`src/rtl/turn_controller_if.sv`:
```
// Bundle of key inputs, board_ram feedback and controller outputs for turn_controller.
// The master modport is the controller's view; the slave modport is the board / key side.
interface turn_controller_if;
   logic       key_place;
   logic       key_pass;
   logic       key_up;
   logic       key_down;
   logic       key_left;
   logic       key_right;
   logic [7:0] dir;
   logic [2:0] x;
   logic [2:0] y;
   logic       side;
   logic       detecten;
   logic       writeen;
   logic       en_plot;
   logic       busy;
   logic       illegal;
   logic [5:0] move_count;
   logic       game_over;

   modport master (
      input  key_place, key_pass, key_up, key_down, key_left, key_right, dir,
      output x, y, side, detecten, writeen, en_plot, busy, illegal, move_count, game_over
   );

   modport slave (
      output key_place, key_pass, key_up, key_down, key_left, key_right, dir,
      input  x, y, side, detecten, writeen, en_plot, busy, illegal, move_count, game_over
   );
endinterface

```
`src/rtl/turn_controller.sv`:
```
// Game sequencer in front of board_ram: cursor, side to move, detect/write/plot
// handshakes, pass tracking and game-over detection. One key action at a time.
module turn_controller #(
   parameter int DET_CYCLES  = 10,
   parameter int WR_CYCLES   = 10,
   parameter int PLOT_CYCLES = 1280000
) (
   input  logic              clock,
   input  logic              resetn,
   turn_controller_if.master bus
);

   localparam int MAX_A   = (DET_CYCLES > WR_CYCLES) ? DET_CYCLES : WR_CYCLES;
   localparam int MAX_CYC = (MAX_A > PLOT_CYCLES) ? MAX_A : PLOT_CYCLES;
   localparam int CNT_W   = ($clog2(MAX_CYC) < 1) ? 1 : $clog2(MAX_CYC);

   // Counters load N-1 and leave the state on the cycle they read zero.
   localparam logic [CNT_W-1:0] DET_LD  = CNT_W'(DET_CYCLES - 1);
   localparam logic [CNT_W-1:0] WR_LD   = CNT_W'(WR_CYCLES - 1);
   localparam logic [CNT_W-1:0] PLOT_LD = CNT_W'(PLOT_CYCLES - 1);
   localparam logic [5:0]       MAX_MOVES = 6'd60;

   typedef enum logic [2:0] {
      S_BOOT, S_IDLE, S_DETECT, S_EVAL, S_WRITE, S_SWAP, S_PLOT, S_OVER
   } state_t;

   state_t           state_q, state_d;
   logic [CNT_W-1:0] cnt_q, cnt_d;
   logic [2:0]       x_q, x_d;
   logic [2:0]       y_q, y_d;
   logic             side_q, side_d;
   logic             illegal_q, illegal_d;
   logic [5:0]       mc_q, mc_d;
   logic             go_q, go_d;
   logic [1:0]       streak_q, streak_d;
   logic [7:0]       dir_l_q, dir_l_d;
   logic             det_q, det_d;
   logic             wr_q, wr_d;
   logic             plot_q, plot_d;
   logic [5:0]       key_prev_q;
   logic [5:0]       keys;
   logic [5:0]       key_edge;

   // Bit order sets nothing by itself; priority is resolved in the IDLE branch.
   assign keys     = {bus.key_right, bus.key_left, bus.key_down,
                      bus.key_up, bus.key_pass, bus.key_place};
   assign key_edge = keys & ~key_prev_q;

   // Next-state and datapath decisions for the turn sequence.
   always_comb begin
      state_d   = state_q;
      cnt_d     = cnt_q;
      x_d       = x_q;
      y_d       = y_q;
      side_d    = side_q;
      illegal_d = illegal_q;
      mc_d      = mc_q;
      streak_d  = streak_q;
      dir_l_d   = dir_l_q;
      case (state_q)
         S_BOOT: begin
            state_d = S_PLOT;
            cnt_d   = PLOT_LD;
         end
         S_IDLE: begin
            if (key_edge[0]) begin
               illegal_d = 1'b0;
               state_d   = S_DETECT;
               cnt_d     = DET_LD;
            end else if (key_edge[1]) begin
               side_d   = ~side_q;
               streak_d = streak_q + 2'd1;
               if (streak_q == 2'd1) begin
                  state_d = S_OVER;
               end else begin
                  state_d = S_PLOT;
                  cnt_d   = PLOT_LD;
               end
            end else if (key_edge[2]) begin
               y_d       = y_q - 3'd1;
               illegal_d = 1'b0;
            end else if (key_edge[3]) begin
               y_d       = y_q + 3'd1;
               illegal_d = 1'b0;
            end else if (key_edge[4]) begin
               x_d       = x_q - 3'd1;
               illegal_d = 1'b0;
            end else if (key_edge[5]) begin
               x_d       = x_q + 3'd1;
               illegal_d = 1'b0;
            end
         end
         S_DETECT: begin
            if (cnt_q == '0) begin
               dir_l_d = bus.dir;
               state_d = S_EVAL;
            end else begin
               cnt_d = cnt_q - 1'b1;
            end
         end
         S_EVAL: begin
            if (dir_l_q != 8'd0) begin
               state_d = S_WRITE;
               cnt_d   = WR_LD;
            end else begin
               illegal_d = 1'b1;
               state_d   = S_IDLE;
            end
         end
         S_WRITE: begin
            if (cnt_q == '0) begin
               state_d = S_SWAP;
            end else begin
               cnt_d = cnt_q - 1'b1;
            end
         end
         S_SWAP: begin
            side_d   = ~side_q;
            streak_d = 2'd0;
            mc_d     = (mc_q >= MAX_MOVES) ? MAX_MOVES : mc_q + 6'd1;
            if (mc_q >= MAX_MOVES - 6'd1) begin
               state_d = S_OVER;
            end else begin
               state_d = S_PLOT;
               cnt_d   = PLOT_LD;
            end
         end
         S_PLOT: begin
            if (cnt_q == '0) begin
               state_d = go_q ? S_OVER : S_IDLE;
            end else begin
               cnt_d = cnt_q - 1'b1;
            end
         end
         S_OVER: begin
            state_d = S_OVER;
         end
         default: begin
            state_d = S_BOOT;
         end
      endcase
   end

   // Request strobes are registered from the next state so they track it exactly.
   always_comb begin
      det_d  = (state_d == S_DETECT);
      wr_d   = (state_d == S_WRITE);
      plot_d = (state_d == S_PLOT);
      go_d   = go_q | (state_d == S_OVER);
   end

   // State and datapath registers; reset drops all requests immediately.
   always_ff @(posedge clock or negedge resetn) begin
      if (!resetn) begin
         state_q    <= S_BOOT;
         cnt_q      <= '0;
         x_q        <= 3'd3;
         y_q        <= 3'd3;
         side_q     <= 1'b0;
         illegal_q  <= 1'b0;
         mc_q       <= 6'd0;
         go_q       <= 1'b0;
         streak_q   <= 2'd0;
         dir_l_q    <= 8'd0;
         det_q      <= 1'b0;
         wr_q       <= 1'b0;
         plot_q     <= 1'b0;
         key_prev_q <= 6'd0;
      end else begin
         state_q    <= state_d;
         cnt_q      <= cnt_d;
         x_q        <= x_d;
         y_q        <= y_d;
         side_q     <= side_d;
         illegal_q  <= illegal_d;
         mc_q       <= mc_d;
         go_q       <= go_d;
         streak_q   <= streak_d;
         dir_l_q    <= dir_l_d;
         det_q      <= det_d;
         wr_q       <= wr_d;
         plot_q     <= plot_d;
         key_prev_q <= keys;
      end
   end

   assign bus.x          = x_q;
   assign bus.y          = y_q;
   assign bus.side       = side_q;
   assign bus.detecten   = det_q;
   assign bus.writeen    = wr_q;
   assign bus.en_plot    = plot_q;
   assign bus.busy       = (state_q != S_IDLE) && (state_q != S_OVER);
   assign bus.illegal    = illegal_q;
   assign bus.move_count = mc_q;
   assign bus.game_over  = go_q;

endmodule
```
`src/flat_wrapper.sv`:
```
// flat-port wrapper written by rule: the top's interface ports become plain ports
module turn_controller_flat 
#(
   parameter int DET_CYCLES  = 10,
   parameter int WR_CYCLES   = 10,
   parameter int PLOT_CYCLES = 1280000
)
  (clock, resetn, bus_key_place, bus_key_pass, bus_key_up, bus_key_down, bus_key_left, bus_key_right, bus_dir, bus_x, bus_y, bus_side, bus_detecten, bus_writeen, bus_en_plot, bus_busy, bus_illegal, bus_move_count, bus_game_over);
  turn_controller_if bus_i ();
  input  logic clock;
  input  logic resetn;
  input wire logic [$bits(bus_i.key_place)-1:0] bus_key_place;
  input wire logic [$bits(bus_i.key_pass)-1:0] bus_key_pass;
  input wire logic [$bits(bus_i.key_up)-1:0] bus_key_up;
  input wire logic [$bits(bus_i.key_down)-1:0] bus_key_down;
  input wire logic [$bits(bus_i.key_left)-1:0] bus_key_left;
  input wire logic [$bits(bus_i.key_right)-1:0] bus_key_right;
  input wire logic [$bits(bus_i.dir)-1:0] bus_dir;
  output wire logic [$bits(bus_i.x)-1:0] bus_x;
  output wire logic [$bits(bus_i.y)-1:0] bus_y;
  output wire logic [$bits(bus_i.side)-1:0] bus_side;
  output wire logic [$bits(bus_i.detecten)-1:0] bus_detecten;
  output wire logic [$bits(bus_i.writeen)-1:0] bus_writeen;
  output wire logic [$bits(bus_i.en_plot)-1:0] bus_en_plot;
  output wire logic [$bits(bus_i.busy)-1:0] bus_busy;
  output wire logic [$bits(bus_i.illegal)-1:0] bus_illegal;
  output wire logic [$bits(bus_i.move_count)-1:0] bus_move_count;
  output wire logic [$bits(bus_i.game_over)-1:0] bus_game_over;
  assign bus_i.key_place = bus_key_place;
  assign bus_i.key_pass = bus_key_pass;
  assign bus_i.key_up = bus_key_up;
  assign bus_i.key_down = bus_key_down;
  assign bus_i.key_left = bus_key_left;
  assign bus_i.key_right = bus_key_right;
  assign bus_i.dir = bus_dir;
  assign bus_x = bus_i.x;
  assign bus_y = bus_i.y;
  assign bus_side = bus_i.side;
  assign bus_detecten = bus_i.detecten;
  assign bus_writeen = bus_i.writeen;
  assign bus_en_plot = bus_i.en_plot;
  assign bus_busy = bus_i.busy;
  assign bus_illegal = bus_i.illegal;
  assign bus_move_count = bus_i.move_count;
  assign bus_game_over = bus_i.game_over;
  turn_controller #(.DET_CYCLES(DET_CYCLES), .WR_CYCLES(WR_CYCLES), .PLOT_CYCLES(PLOT_CYCLES)) u_core (.clock(clock), .resetn(resetn), .bus(bus_i));
endmodule
```
`config.mk`:
```
export PLATFORM = asap7
export DESIGN_NAME = turn_controller_flat
export DESIGN_NICKNAME = d
export VERILOG_FILES = /design/src/rtl/turn_controller_if.sv /design/src/rtl/turn_controller.sv /design/src/flat_wrapper.sv
export SDC_FILE = /design/constraint.sdc
export NUM_CORES = 1
export LEC_CHECK = 0
export BUFFER_PORTS_ARGS = -buffer_cell BUFx3_ASAP7_75t_R
export CAP_MARGIN = 5
export CORE_ASPECT_RATIO = 1.4
export CORE_MARGIN = 1
export CORE_UTILIZATION = 45
export CORNER = TC
export CTS_BUF_LIST = BUFx8_ASAP7_75t_R
export DETAILED_ROUTE_END_ITERATION = 6
export PLACE_DENSITY = 0.68
export SYNTH_ARGS = -nofsm -noshare
export SYNTH_HDL_FRONTEND = slang
export SYNTH_SLANG_ARGS = --single-unit
```
`constraint.sdc`:
```
# times in ps, capacitances in fF
create_clock -name clock -period 330 [get_ports clock]
set_input_delay 33 -clock clock [delete_from_list [all_inputs] [get_ports clock]]
set_output_delay 33 -clock clock [all_outputs]
set_load 10 [all_outputs]
```
* Yosys cells after proc, flatten, opt, wreduce, memory -nomap -nowiden *
Cells that the tools add are included.

operators by class
  reductions and logical operators = 16
  order comparisons = 2
  bitwise logic cells = 8
  equal/unequal tests = 24
  add/sub/neg operators = 7
  mux-type cells = 36

operators by type and width
  cell                     count
  $mux W21                 6
  $pmux W21 S5             1
  $mux W3                  11
  $pmux W3 S8              1
  $eq A3 B3 Y1 const B     7
  $logic_not A21 Y1        1
  $sub A21 B1 Y21 const B  1
  $ge A6 B6 Y1 const B     2
  $reduce_and A6 Y1        2
  $mux W1                  11
  $eq A3 B2 Y1 const B     3
  $ne A2 B2 Y1 const B     4
  $reduce_and A4 Y1        2
  $reduce_bool A2 Y1       4
  $reduce_bool A8 Y1       1
  $add A3 B1 Y3 const B    2
  $add A6 B1 Y6 const B    1
  $and A6 B6 Y6            1
  $mux W6                  1
  $ne A3 B1 Y1 const B     2
  $ne A3 B3 Y1 const B     2
  $ne A6 B1 Y1 const B     1
  $not A6 Y6               1
  $sub A3 B1 Y3 const B    2
  16 further kinds         23

word-level totals
  bits in registers = 58
  output and inout port bits = 19

* Logic depth before layout (Yosys ltp) *
Gate-level depths: netlist of run 1.

  depth in word-level cells = 9
  mapped depth = 9
  depth with buffers taken out = 7

* Worst setup path after synthesis of run 1 *
No wires, ideal clock.

  kind = flip-flop to flip-flop
  start = register u_core.mc_q[1], in the netlist u_core.bus.move_count[1]
  end = register u_core.cnt_q[15]
  path slack = -4.8 ps
  data arrival time = 306.5 ps
  required time = 301.7 ps
  stages on the path, launching flop included = 8
  path through = DFFASRHQNx1 INVx1 AND5x1 AO221x1 NOR3x2 BUFx6f OA21x2 OAI21x1

between the ends
  longest elaborated chain between the ends = 3

ends and longest elaborated chain
  element                             line                    source
  start, declared                     turn_controller.sv:33   logic [5:0] mc_q, mc_d;
  start signal, assigned              turn_controller.sv:176  mc_q <= mc_d;
  $ge A6 B6 Y1                        turn_controller.sv:121  if (mc_q >= MAX_MOVES - 6'd1) begin
  $ne A2 B2 Y1 (no source line)       -
  $reduce_and A6 Y1 (no source line)  -
  end signal, assigned                turn_controller.sv:171  cnt_q <= cnt_d;
  end, declared                       turn_controller.sv:28   logic [CNT_W-1:0] cnt_q, cnt_d;

No other way between the ends.
A chain may end at the register's enable or synchronous reset.

* Worst setup path after layout of run 1 *
  start = register u_core.state_q[1]
  end = register u_core.cnt_q[3]

between the ends
  longest elaborated chain between the ends = 4
  elaborated cells between the ends (all ways) = 16

ends and longest elaborated chain
  element                                                              line                    source
  start, declared                                                      turn_controller.sv:27   state_t state_q, state_d;
  start signal, assigned                                               turn_controller.sv:170  state_q <= state_d;
  $eq A3 B2 Y1 or $eq A3 B3 Y1 (tied branches)                         turn_controller.sv:60   case (state_q)
  $reduce_or A3 Y1 (no source line)                                    -
  $reduce_bool A5 Y1 (no source line) or $ne A2 B2 Y1 (tied branches)  -
  $reduce_and A6 Y1 (no source line)                                   -

Several ways; a longest one is shown, not always the timed one.

==> impl_metrics.tcl, run 1 <==
set metrics [dict create \
    clk_latency_ps 53 \
    clockBufferDepth 2 \
    fin_skew_ps 2.86 \
    fp.dieW_um 10.6 \
    die_h_um 14.1 \
    vias 3320 \
    yosys_warnings 1 \
    seq_area_frac_synth_pct 47.0 \
    critPathTopFamily "flip-flops" \
    drt-total-wl_um 849 \
    clock-sinks 58 \
    dp.cells 501 \
    drt_iter0_markers 112 \
    final_cell_area_um2 58.7 \
    drtAntennaViolNets 0 \
    holdCritPathClass "input port to flip-flop" \
    first_pass_iters 3 \
    io_buffers 34 \
    min_period_ps 321 \
    m3_wirelength_um 443 \
    initial_utilization_pct 45.9 \
    setup_violations 0 \
    tritoncts "done" \
    outcome "complete, no violations" \
    wl_per_cell_um 1.58 \
    whs_ps 2.26 \
    synth_flop_cell "DFFASRHQNx1" \
    area_growth_pct 25.5 \
    p_per_area_mw_per_mm2 6040 \
    finalSetupTns_ps 0 \
    p_leak_nw 53.9 \
    endpoint_kind "flip-flop" \
    ys_ff_latch 58 \
    htreeDepth 3 \
    core_um2 102 \
    placedInstanceArea_um2 55.1 \
    timing.rr.start "u_core.state_q[1]$_DFF_PN0_" \
    cp.buffers_inverters 3 \
    rr_worst_depth 8 \
    slowest_delay_ps 87 \
    hpwl_um 627 \
    ir_drop_uv 2760 \
    synthArstFlopShare_pct 100 \
    m2_length_um 306 \
    diodes 0 \
    ios 35 \
    dieArea_um2 149 \
    r2r_end "u_core.cnt_q[3]$_DFFE_PN0P_" \
    vias_per_cell 6.18 \
    maxSlewHeadroom_pct 64.0 \
    grt_pass1_vias 3127 \
    clk_pin_slew_ps 15 \
    holdPathStages 2 \
    cp-start-kind "flip-flop" \
    grt_pass1_wl_um 1420 \
    crit_chain "INVx1 > AND3x1 > OA21x2 > NOR3x2 > BUFx6f > INVx5 > OR4x1 > OA211x2" \
    drc 0 \
    fin_crit_sh_pct 97.3 \
    avgSynthCellArea_um2 0.148 \
    cts_resized 0 \
    finalNetCount 460 \
    routed-wl-m4_um 70 \
    reg2reg_slack_ps 9 \
    crit_required_ps 376 \
    worstHoldStart "bus_dir[7]" \
    drive_above_1_share_pct 33.9 \
    grt_use_total_pct 7.39 \
    gp_congestion 0.561 \
    overflow 0 \
    grt_max_degree 34 \
    cts_root_buf "BUFx8" \
    cp_max_fo 16 \
    fmax_mhz 3110 \
    final_cells 537 \
    slowest_stage "DFFASRHQNx1" \
    hold_end "u_core.dir_l_q[7]$_DFFE_PN0P_" \
    drv_cap 0 \
    synthCells 317 \
    synth.distinct_cells 40 \
    cp_data_arrival_time_ps 367 \
    max_slew.worst_pin.slew_ps 115 \
    slew_violations 0 \
    netlist_area_um2 46.8 \
    timing_hold_violations_final 0 \
    row_count 44 \
    crit_type "flip-flop to flip-flop" \
    numCtsBuffers 9 \
]
## final cells by class
class | instances | area [um2]
Tap cell | 88 | 2.57
Fill cell | 552 | 43.3
Multi-Input combinational cell | 205 | 21.3
Timing Repair Buffer | 74 | 6.37
Clock inverter | 7 | 0.539
Tie cell | 58 | 2.54
Clock buffer | 9 | 1.57
Sequential cell | 58 | 22.0
Inverter | 38 | 1.85
## cell usage after synthesis (2+ instances only)
master / number / area, um2
BUFx6f: 3 / 0.437
AND4x1: 15 / 1.53
AOI211x1: 2 / 0.350
OAI21x1: 20 / 2.33
OA211x2: 2 / 0.233
INVx1: 35 / 1.53
AO21x2: 4 / 0.408
BUFx2: 6 / 0.437
XNOR2x2: 9 / 1.44
AOI21x1: 7 / 0.816
AO21x1: 34 / 2.97
AND3x1: 18 / 1.57
AND5x1: 4 / 0.467
AND2x2: 11 / 0.962
AND4x2: 3 / 0.350
OR3x1: 14 / 1.22
OR2x2: 3 / 0.262
BUFx4f: 2 / 0.233
AO32x1: 2 / 0.233
NAND2x1: 21 / 1.84
DFFASRHQNx1: 58 / 22.0
NOR2x1: 4 / 0.350
BUFx3: 3 / 0.262
NOR3x1: 2 / 0.321
OA21x2: 20 / 2.04
## metrics by stage
| step | setup WS, ps | util (%) | total power, W |
|---|---|---|---|
| 3_5_place_dp | 7.92 | 54.0 | 0.000165 |
| 5_1_grt | -0.225 | 57.6 | 0.000366 |
| 3_3_place_gp | 11.1 | 54.0 | 0.000165 |
| 4_1_cts | 5.34 | 57.0 | 0.000356 |
| 6_report | 8.76 | 57.6 | 0.000355 |
| 2_1_floorplan | 14.7 | - | 0.000156 |
## routing by layer
metal | part of all wire (%) | track usage (%) | vias up
M1 | - | - | 1296
M2 | 36 | 15.8 | 1836
M3 | 52 | 15.2 | 158
M4 | 8.2 | 2.16 | 30
M5 | 3.4 | 2.99 | 0
M6 | 0 | 0 | 0
M7 | 0 | 0 | -
## placed cells by master (no fill, tap or decap), drive strengths merged
cell / synthesis / final
AOI21: 7 / 7
AO32: 3 / 3
NOR3: 3 / 3
NOR2: 4 / 4
OR4: 1 / 1
AND5: 4 / 4
AO21: 38 / 38
XNOR2: 9 / 9
AND4: 18 / 18
OAI21: 20 / 20
AND2: 11 / 11
DFFASRHQN: 58 / 58
BUF: 15 / 83
AND3: 20 / 20
AO221: 1 / 1
OR3: 14 / 14
OA21: 20 / 20
AO22: 2 / 2
OR2: 3 / 3
TIEHI: 1 / 58
OA222: 1 / 1
NAND2: 21 / 21
OA211: 2 / 2
NAND3: 1 / 1
AOI211: 2 / 2
INV: 38 / 45
## flip-flops by register name, indices dropped and copies added (netlist names)
register               count
u_core.bus.x               3
u_core.bus.game_over       1
u_core.bus.writeen         1
u_core.bus.y               3
u_core.cnt_q              21
u_core.streak_q            2
u_core.key_prev_q          6
u_core.bus.side            1
u_core.dir_l_q             8
u_core.state_q             3
u_core.bus.detecten        1
u_core.bus.move_count      6
u_core.bus.illegal         1
u_core.bus.en_plot         1
## power breakdown
part | switching (W) | internal (W)
registers | 0.000000541 | 0.000144
clock network | 0.0000880 | 0.000101
logic | 0.0000134 | 0.00000849
total | 0.000102 | 0.000253
## kinds of logic after synthesis
| logic type | share of synthesized area, % |
|---|---|
| buffers and inverters | 7.41 |
| flip-flops | 47.0 |
| AND/OR/NAND/NOR | 20.8 |
| other | 0.0935 |
| XOR/XNOR | 3.08 |
| AO/OA/AOI/OAI | 21.6 |
## worst max path at each step
stage | startpoint | to | slack, ps | depth (start not counted)
floorplan | u_core.bus.move_count[0]$_DFFE_PN0P_ | u_core.cnt_q[15]$_DFFE_PN0P_ | 15 | 7
global placement | u_core.state_q[0]$_DFF_PN0_ | u_core.cnt_q[3]$_DFFE_PN0P_ | 11 | 8
detailed placement | u_core.state_q[0]$_DFF_PN0_ | u_core.cnt_q[3]$_DFFE_PN0P_ | 8 | 8
CTS | u_core.state_q[0]$_DFF_PN0_ | u_core.cnt_q[3]$_DFFE_PN0P_ | 5 | 8
global route | u_core.state_q[1]$_DFF_PN0_ | u_core.cnt_q[3]$_DFFE_PN0P_ | -0.2 | 8
finish | u_core.state_q[1]$_DFF_PN0_ | u_core.cnt_q[3]$_DFFE_PN0P_ | 9 | 8
## worst register-to-register path, stage delays in order (launching register included)
cell and delay [ps]:
DFFASRHQNx1 87, INVx1 34, AND3x1 28, OA21x2 30
NOR3x2 18, BUFx6f 29, INVx5 13, OR4x1 37
OA211x2 37
## repair_timing
item | in CTS | in global routing
setup buffers | 0 | 1
endpoints found under the hold margin | 34 | 6
endpoints found under the setup margin | 0 | 4
hold buffers | 13 | 6
Note: power is estimated with default switching activity, not from simulation.
==> inputs of run 2 (changes only) <==
--- a/config.mk
+++ b/config.mk
@@ -7,13 +7,16 @@
 export LEC_CHECK = 0
 export BUFFER_PORTS_ARGS = -buffer_cell BUFx3_ASAP7_75t_R
 export CAP_MARGIN = 5
+export CELL_PAD_IN_SITES_DETAIL_PLACEMENT = 1
+export CELL_PAD_IN_SITES_GLOBAL_PLACEMENT = 1
 export CORE_ASPECT_RATIO = 1.4
 export CORE_MARGIN = 1
 export CORE_UTILIZATION = 45
 export CORNER = TC
 export CTS_BUF_LIST = BUFx8_ASAP7_75t_R
+export CTS_CLUSTER_SIZE = 20
 export DETAILED_ROUTE_END_ITERATION = 6
-export PLACE_DENSITY = 0.68
+export PLACE_DENSITY = 0.8
 export SYNTH_ARGS = -nofsm -noshare
 export SYNTH_HDL_FRONTEND = slang
 export SYNTH_SLANG_ARGS = --single-unit
==> run 2 against run 1 <==
  * Via count rose by 2.5%
  * Register-to-register slack about the same
  * Sequential power about the same
  * Highest routed layer unchanged
  * Non-clock buffer count rose by 1
  * Power rose by 2.7%
  * Worst hold slack got worse by 0.26 ps
  * Global-route usage is 1.2 points higher
  * Critical path depth unchanged
  * Die area stayed put
  * Wire length grew 16%
  * Largest cell class unchanged
==> impl_metrics.tcl, run 2 (synthesis results as in run 1) <==
set metrics [dict create \
    hpwl_um 706 \
    clock-sinks 58 \
    final_cell_area_um2 59.0 \
    multiInputGateArea_um2 21.3 \
    dieArea_um2 149 \
    area_growth_pct 26.1 \
    fmax_mhz 3120 \
    max_slew.worst_pin.slew_ps 185 \
    setup_violations 0 \
    row_count 44 \
    whs_ps 2.00 \
    clk_pin_slew_ps 14 \
    mostFrequentLayoutCells "DFFASRHQNx1 (58), TIEHIx1 (58), BUFx3 (57)" \
    drv_cap 0 \
    holdCritPathClass "input port to flip-flop" \
    m3_wirelength_um 558 \
    p_leak_nw 55.0 \
    final_core_util_pct 57.9 \
    tritoncts "done" \
    rsz0062_at_grt "no" \
    slew_violations 0 \
    grt_max_degree 59 \
    dp_slack_ps 3.66 \
    drc 0 \
    fp.dieW_um 10.6 \
    m2_length_um 339 \
    diodes 0 \
    drt-total-wl_um 983 \
    fin_crit_sh_pct 97.0 \
    gp_congestion 0.558 \
    clockBufferDepth 2 \
    endpoint_kind "flip-flop" \
    cts_resized 0 \
    regMostFlops "u_core.cnt_q" \
    slowest_delay_ps 76 \
    routed-wl-m4_um 52 \
    first_pass_iters 3 \
    fin_skew_ps 2.46 \
    crit_chain "BUFx3 > NAND2x1 > OAI21x1 > OA21x2 > NOR3x2 > BUFx6f > AND5x1 > OR3x1" \
    die_h_um 14.1 \
    grt_use_total_pct 8.59 \
    vias 3404 \
    grt_pass1_wl_um 1630 \
    slowest_stage "DFFASRHQNx1" \
    core_um2 102 \
    critPathTopFamily "simple AND/OR/NAND/NOR gates" \
    io_buffers 34 \
    maxSlewHeadroom_pct 42.3 \
    outcome "complete, no violations" \
    timing_hold_violations_final 0 \
    drive_above_1_share_pct 34.0 \
    finalNetCount 461 \
    finalSetupTns_ps 0 \
    overflow 0 \
    cts_root_buf "BUFx8" \
    reg_top3 "u_core.cnt_q (21), u_core.dir_l_q (8)" \
    initial_utilization_pct 45.9 \
    vias_per_cell 6.33 \
    p_per_area_mw_per_mm2 6170 \
    cp_max_fo 12 \
    cp.buffers_inverters 2 \
    clk_latency_ps 53 \
    placedInstanceArea_um2 55.5 \
    worst_slack_ps 9.75 \
    htreeDepth 3 \
    grt_pass1_vias 3390 \
    ir_drop_uv 1980 \
    fill_cells 758 \
    crit_required_ps 365 \
    numCtsBuffers 9 \
    drtAntennaViolNets 0 \
    wl_per_cell_um 1.83 \
    drt_iter0_markers 60 \
    cp-start-kind "flip-flop" \
    final-seq-area_um2 22.0 \
    crit_type "flip-flop to flip-flop" \
    min_period_ps 320 \
    ios 35 \
    largest_reg_flops 21 \
    cp_data_arrival_time_ps 355 \
]
==> run 2: cell count changes in the layout (fill, tap and decap cells not counted), sizes merged <==
cell / delta
INV: -2
BUF: +3
==> run 2: cell type report <==
| cell class | instances | area share (%) |
|---|---|---|
| clock inverter | 5 | 0.568 |
| timing repair buffer | 75 | 11.0 |
| sequential | 58 | 37.3 |
| tap | 88 | 4.35 |
| clock buffer | 11 | 3.26 |
| inverter | 38 | 3.14 |
| tie | 58 | 4.30 |
| multi-input combinational | 205 | 36.1 |
==> run 2: final timing paths <==
| kind | to | depth (start not counted) | slack (ps) | from |
|---|---|---|---|---|
| worst max-delay path | u_core.cnt_q[12]$_DFFE_PN0P_ | 8 | 10 | u_core.state_q[2]$_DFF_PN0_ |
| worst min-delay path | u_core.key_prev_q[0]$_DFF_PN0_ | 2 | 2 | bus_key_place |
| worst max register to register | u_core.cnt_q[12]$_DFFE_PN0P_ | 8 | 10 | u_core.state_q[2]$_DFF_PN0_ |
| worst min register to register | u_core.bus.illegal$_DFFE_PN0P_ | 1 | 59 | u_core.bus.illegal$_DFFE_PN0P_ |
| max in group asynchronous | u_core.bus.x[1]$_DFFE_PN1P_ | 1 | 236 | resetn |
| min in group asynchronous | u_core.dir_l_q[1]$_DFFE_PN0P_ | 1 | 8 | resetn |
==> run 2: what timing repair did <==
action / in CTS / in global routing
setup buffers: 0 / 1
endpoints found under the hold margin: 6 / 5
setup endpoints to repair: 0 / 5
hold buffers: 10 / 5
==> run 2: through the flow <==
| stage | power (W) | instances |
|---|---|---|
| floorplan | 0.000156 | 374 |
| global placement | 0.000165 | 506 |
| detailed placement | 0.000165 | 506 |
| CTS | 0.000365 | 532 |
| global route | 0.000375 | 538 |
| finish | 0.000364 | 538 |
==> run 2: per-layer routing <==
metal / global-route usage, % / up-vias / share of wire [%]
M6: 0 / 0 / 0
M5: 3.13 / 0 / 3.3
M2: 16.7 / 1938 / 34
M7: 0 / - / 0
M3: 19.7 / 135 / 57
M1: - / 1298 / -
M4: 1.97 / 33 / 5.3
==> run 2: worst reg2reg max path, delay by kind of cell (launching register included) <==
family	cells	stage delay, ps
buf+inv	2	69
simple gates	4	116
flops	1	76
compound gates	2	42
==> run 2: report_power, final <==
part | leakage, nW | internal, W | total [W] | switching, W
clock | 2.96 | 0.000117 | 0.000199 | 0.0000816
sequential | 9.86 | 0.000144 | 0.000144 | 0.000000562
combinational | 42.2 | 0.00000767 | 0.0000213 | 0.0000136
total | 55.0 | 0.000268 | 0.000364 | 0.0000957
==> inputs of run 3 (changes only) <==
--- a/config.mk
+++ b/config.mk
@@ -5,7 +5,6 @@
 export SDC_FILE = /design/constraint.sdc
 export NUM_CORES = 1
 export LEC_CHECK = 0
-export BUFFER_PORTS_ARGS = -buffer_cell BUFx3_ASAP7_75t_R
 export CAP_MARGIN = 5
 export CELL_PAD_IN_SITES_DETAIL_PLACEMENT = 1
 export CELL_PAD_IN_SITES_GLOBAL_PLACEMENT = 1
@@ -16,7 +15,8 @@
 export CTS_BUF_LIST = BUFx8_ASAP7_75t_R
 export CTS_CLUSTER_SIZE = 20
 export DETAILED_ROUTE_END_ITERATION = 6
-export PLACE_DENSITY = 0.8
+export DONT_BUFFER_PORTS = 1
+export PLACE_DENSITY = 0.76
 export SYNTH_ARGS = -nofsm -noshare
 export SYNTH_HDL_FRONTEND = slang
 export SYNTH_SLANG_ARGS = --single-unit
==> run 3 against run 2 <==
  * Via count fell by 3.4%
  * Combinational power fell by 8%
  * Wire length fell by 1.6%
  * Clock power rose by 4%
  * Core utilization fell by 1.6 points
  * Sequential power barely moved
  * Worst setup slack got worse by 3.9 ps
  * Count of clock-buffer cells in the layout rose by 1
  * Non-clock buffer count fell by 20
  * Largest power group unchanged
==> impl_metrics.tcl, run 3 (synthesis results as in run 1) <==
set metrics [dict create \
    outcome "complete, no violations" \
    dieArea_um2 149 \
    vias_per_cell 6.35 \
    finalNetCount 441 \
    vias 3287 \
    initial_utilization_pct 45.9 \
    final_cells 518 \
    fmax_mhz 3080 \
    fin_crit_sh_pct 98.2 \
    mostFrequentLayoutCells "DFFASRHQNx1 (58), TIEHIx1 (58), INVx1 (34), AO21x1 (34), BUFx2 (27)" \
    grt_pass1_wl_um 1580 \
    maxSlewHeadroom_pct 66.7 \
    cp_data_arrival_time_ps 369 \
    slew_violations 0 \
    clk_pin_slew_ps 14 \
    cpMostUsedCell "AND5x1" \
    p_leak_nw 51.3 \
    rr_worst_depth 8 \
    holdCritPathClass "input port to flip-flop" \
    worstHoldStart "bus_key_pass" \
    clock-sinks 58 \
    fp.dieW_um 10.6 \
    min_period_ps 324 \
    clockBufferDepth 2 \
    drc 0 \
    core_um2 102 \
    tritoncts "done" \
    finalSetupTns_ps 0 \
    slowest_delay_ps 66 \
    io_buffers 0 \
    finalPower_w 0.000371 \
    setup_violations 0 \
    fin_skew_ps 2.89 \
    overflow 0 \
    fill_cells 740 \
    first_pass_iters 3 \
    cp_max_fo 22 \
    die_h_um 14.1 \
    placedInstanceArea_um2 52.7 \
    hold_end "u_core.streak_q[1]$_DFFE_PN0P_" \
    holdPathStages 2 \
    htreeDepth 3 \
    drtAntennaViolNets 0 \
    final_cell_area_um2 57.4 \
    rsz0062_at_grt "no" \
    crit_required_ps 375 \
    reg_top3 "u_core.cnt_q (21), u_core.dir_l_q (8)" \
    grt_use_total_pct 8.44 \
    cts_setup_buffers 0 \
    grt_pass1_vias 3295 \
    timing_hold_violations_final 0 \
    cts_root_buf "BUFx8" \
    drt-total-wl_um 967 \
    cp-start-kind "flip-flop" \
    wl_per_cell_um 1.87 \
    clk_latency_ps 52 \
    ios 35 \
    drive_above_1_share_pct 30.9 \
    max_slew.worst_pin.slew_ps 106 \
    regMostFlops "u_core.cnt_q" \
    ir_drop_uv 2150 \
    r2r_end "u_core.cnt_q[12]$_DFFE_PN0P_" \
    area_growth_pct 22.6 \
    drt_iter0_markers 98 \
    crit_chain "BUFx6f > INVx8 > AND5x1 > AO221x1 > NOR3x2 > BUFx10 > AND5x1 > OR3x1" \
    crit_type "flip-flop to flip-flop" \
    row_count 44 \
    final_core_util_pct 56.2 \
    largest_reg_flops 21 \
    slowest_stage "DFFASRHQNx1" \
    endpoint_kind "flip-flop" \
    timing.rr.start "u_core.state_q[0]$_DFF_PN0_" \
    gp_congestion 0.600 \
    dp.cells 474 \
    p_per_area_mw_per_mm2 6470 \
    reg2reg_slack_ps 6 \
    diodes 0 \
    grt_max_degree 59 \
    drv_cap 0 \
    hpwl_um 689 \
    numCtsBuffers 9 \
]
-- run 3: area by class of cell --
| cell class | instances | area, um2 | area share (%) |
|---|---|---|---|
| Clock inverter | 4 | 0.292 | 0.508 |
| Sequential cell | 58 | 22.0 | 38.3 |
| Tap cell | 88 | 2.57 | 4.47 |
| Tie cell | 58 | 2.54 | 4.42 |
| Timing Repair Buffer | 55 | 4.74 | 8.26 |
| Inverter | 38 | 1.85 | 3.23 |
| Clock buffer | 12 | 2.10 | 3.66 |
| Multi-Input combinational cell | 205 | 21.3 | 37.1 |
-- run 3: where the power goes --
part	switching, W	internal, W	leakage [nW]	total (W)
Sequential	0.000000563	0.000144	9.86	0.000144
Combinational	0.0000128	0.00000670	38.2	0.0000196
Clock	0.0000806	0.000127	3.17	0.000207
Total	0.0000940	0.000277	51.3	0.000371
-- run 3: repair_timing --
item / CTS / global route
hold buffers: 28 / 0
endpoints found under the hold margin: 72 / 0
endpoints found under the setup margin: 0 / 1
-- run 3: worst max path at each step --
stage | from | slack [ps] | end
global placement | u_core.state_q[0]$_DFF_PN0_ | 13 | u_core.cnt_q[12]$_DFFE_PN0P_
CTS | u_core.state_q[0]$_DFF_PN0_ | 6 | u_core.cnt_q[12]$_DFFE_PN0P_
finish | u_core.state_q[0]$_DFF_PN0_ | 6 | u_core.cnt_q[12]$_DFFE_PN0P_
global route | u_core.state_q[0]$_DFF_PN0_ | 0.3 | u_core.cnt_q[12]$_DFFE_PN0P_
detailed placement | u_core.state_q[0]$_DFF_PN0_ | 11 | u_core.cnt_q[12]$_DFFE_PN0P_
floorplan | u_core.bus.move_count[0]$_DFFE_PN0P_ | 15 | u_core.cnt_q[15]$_DFFE_PN0P_
-- run 3: metrics by stage --
stage	worst slack (ps)	hold slack (ps)
after floorplan	14.7	6.33
after global placement	13.0	12.8
after detailed placement	10.9	12.9
after CTS	5.87	0.900
after global routing	0.254	0.0424
final	5.83	2.81
-- run 3: metal layers --
| layer | wire (um) | GRT usage, % |
|---|---|---|
| M5 | 33 | 3.13 |
| M4 | 58 | 2.03 |
| M7 | 0 | 0 |
| M6 | 0 | 0 |
| M2 | 325 | 16.2 |
| M3 | 550 | 19.4 |
-- run 3: worst max-delay path: cells and delay by family, from the launching register on --
kind | cells | cell delay [ps]
flops | 1 | 66
simple gates | 4 | 127
buf+inv | 3 | 74
compound gates | 1 | 42
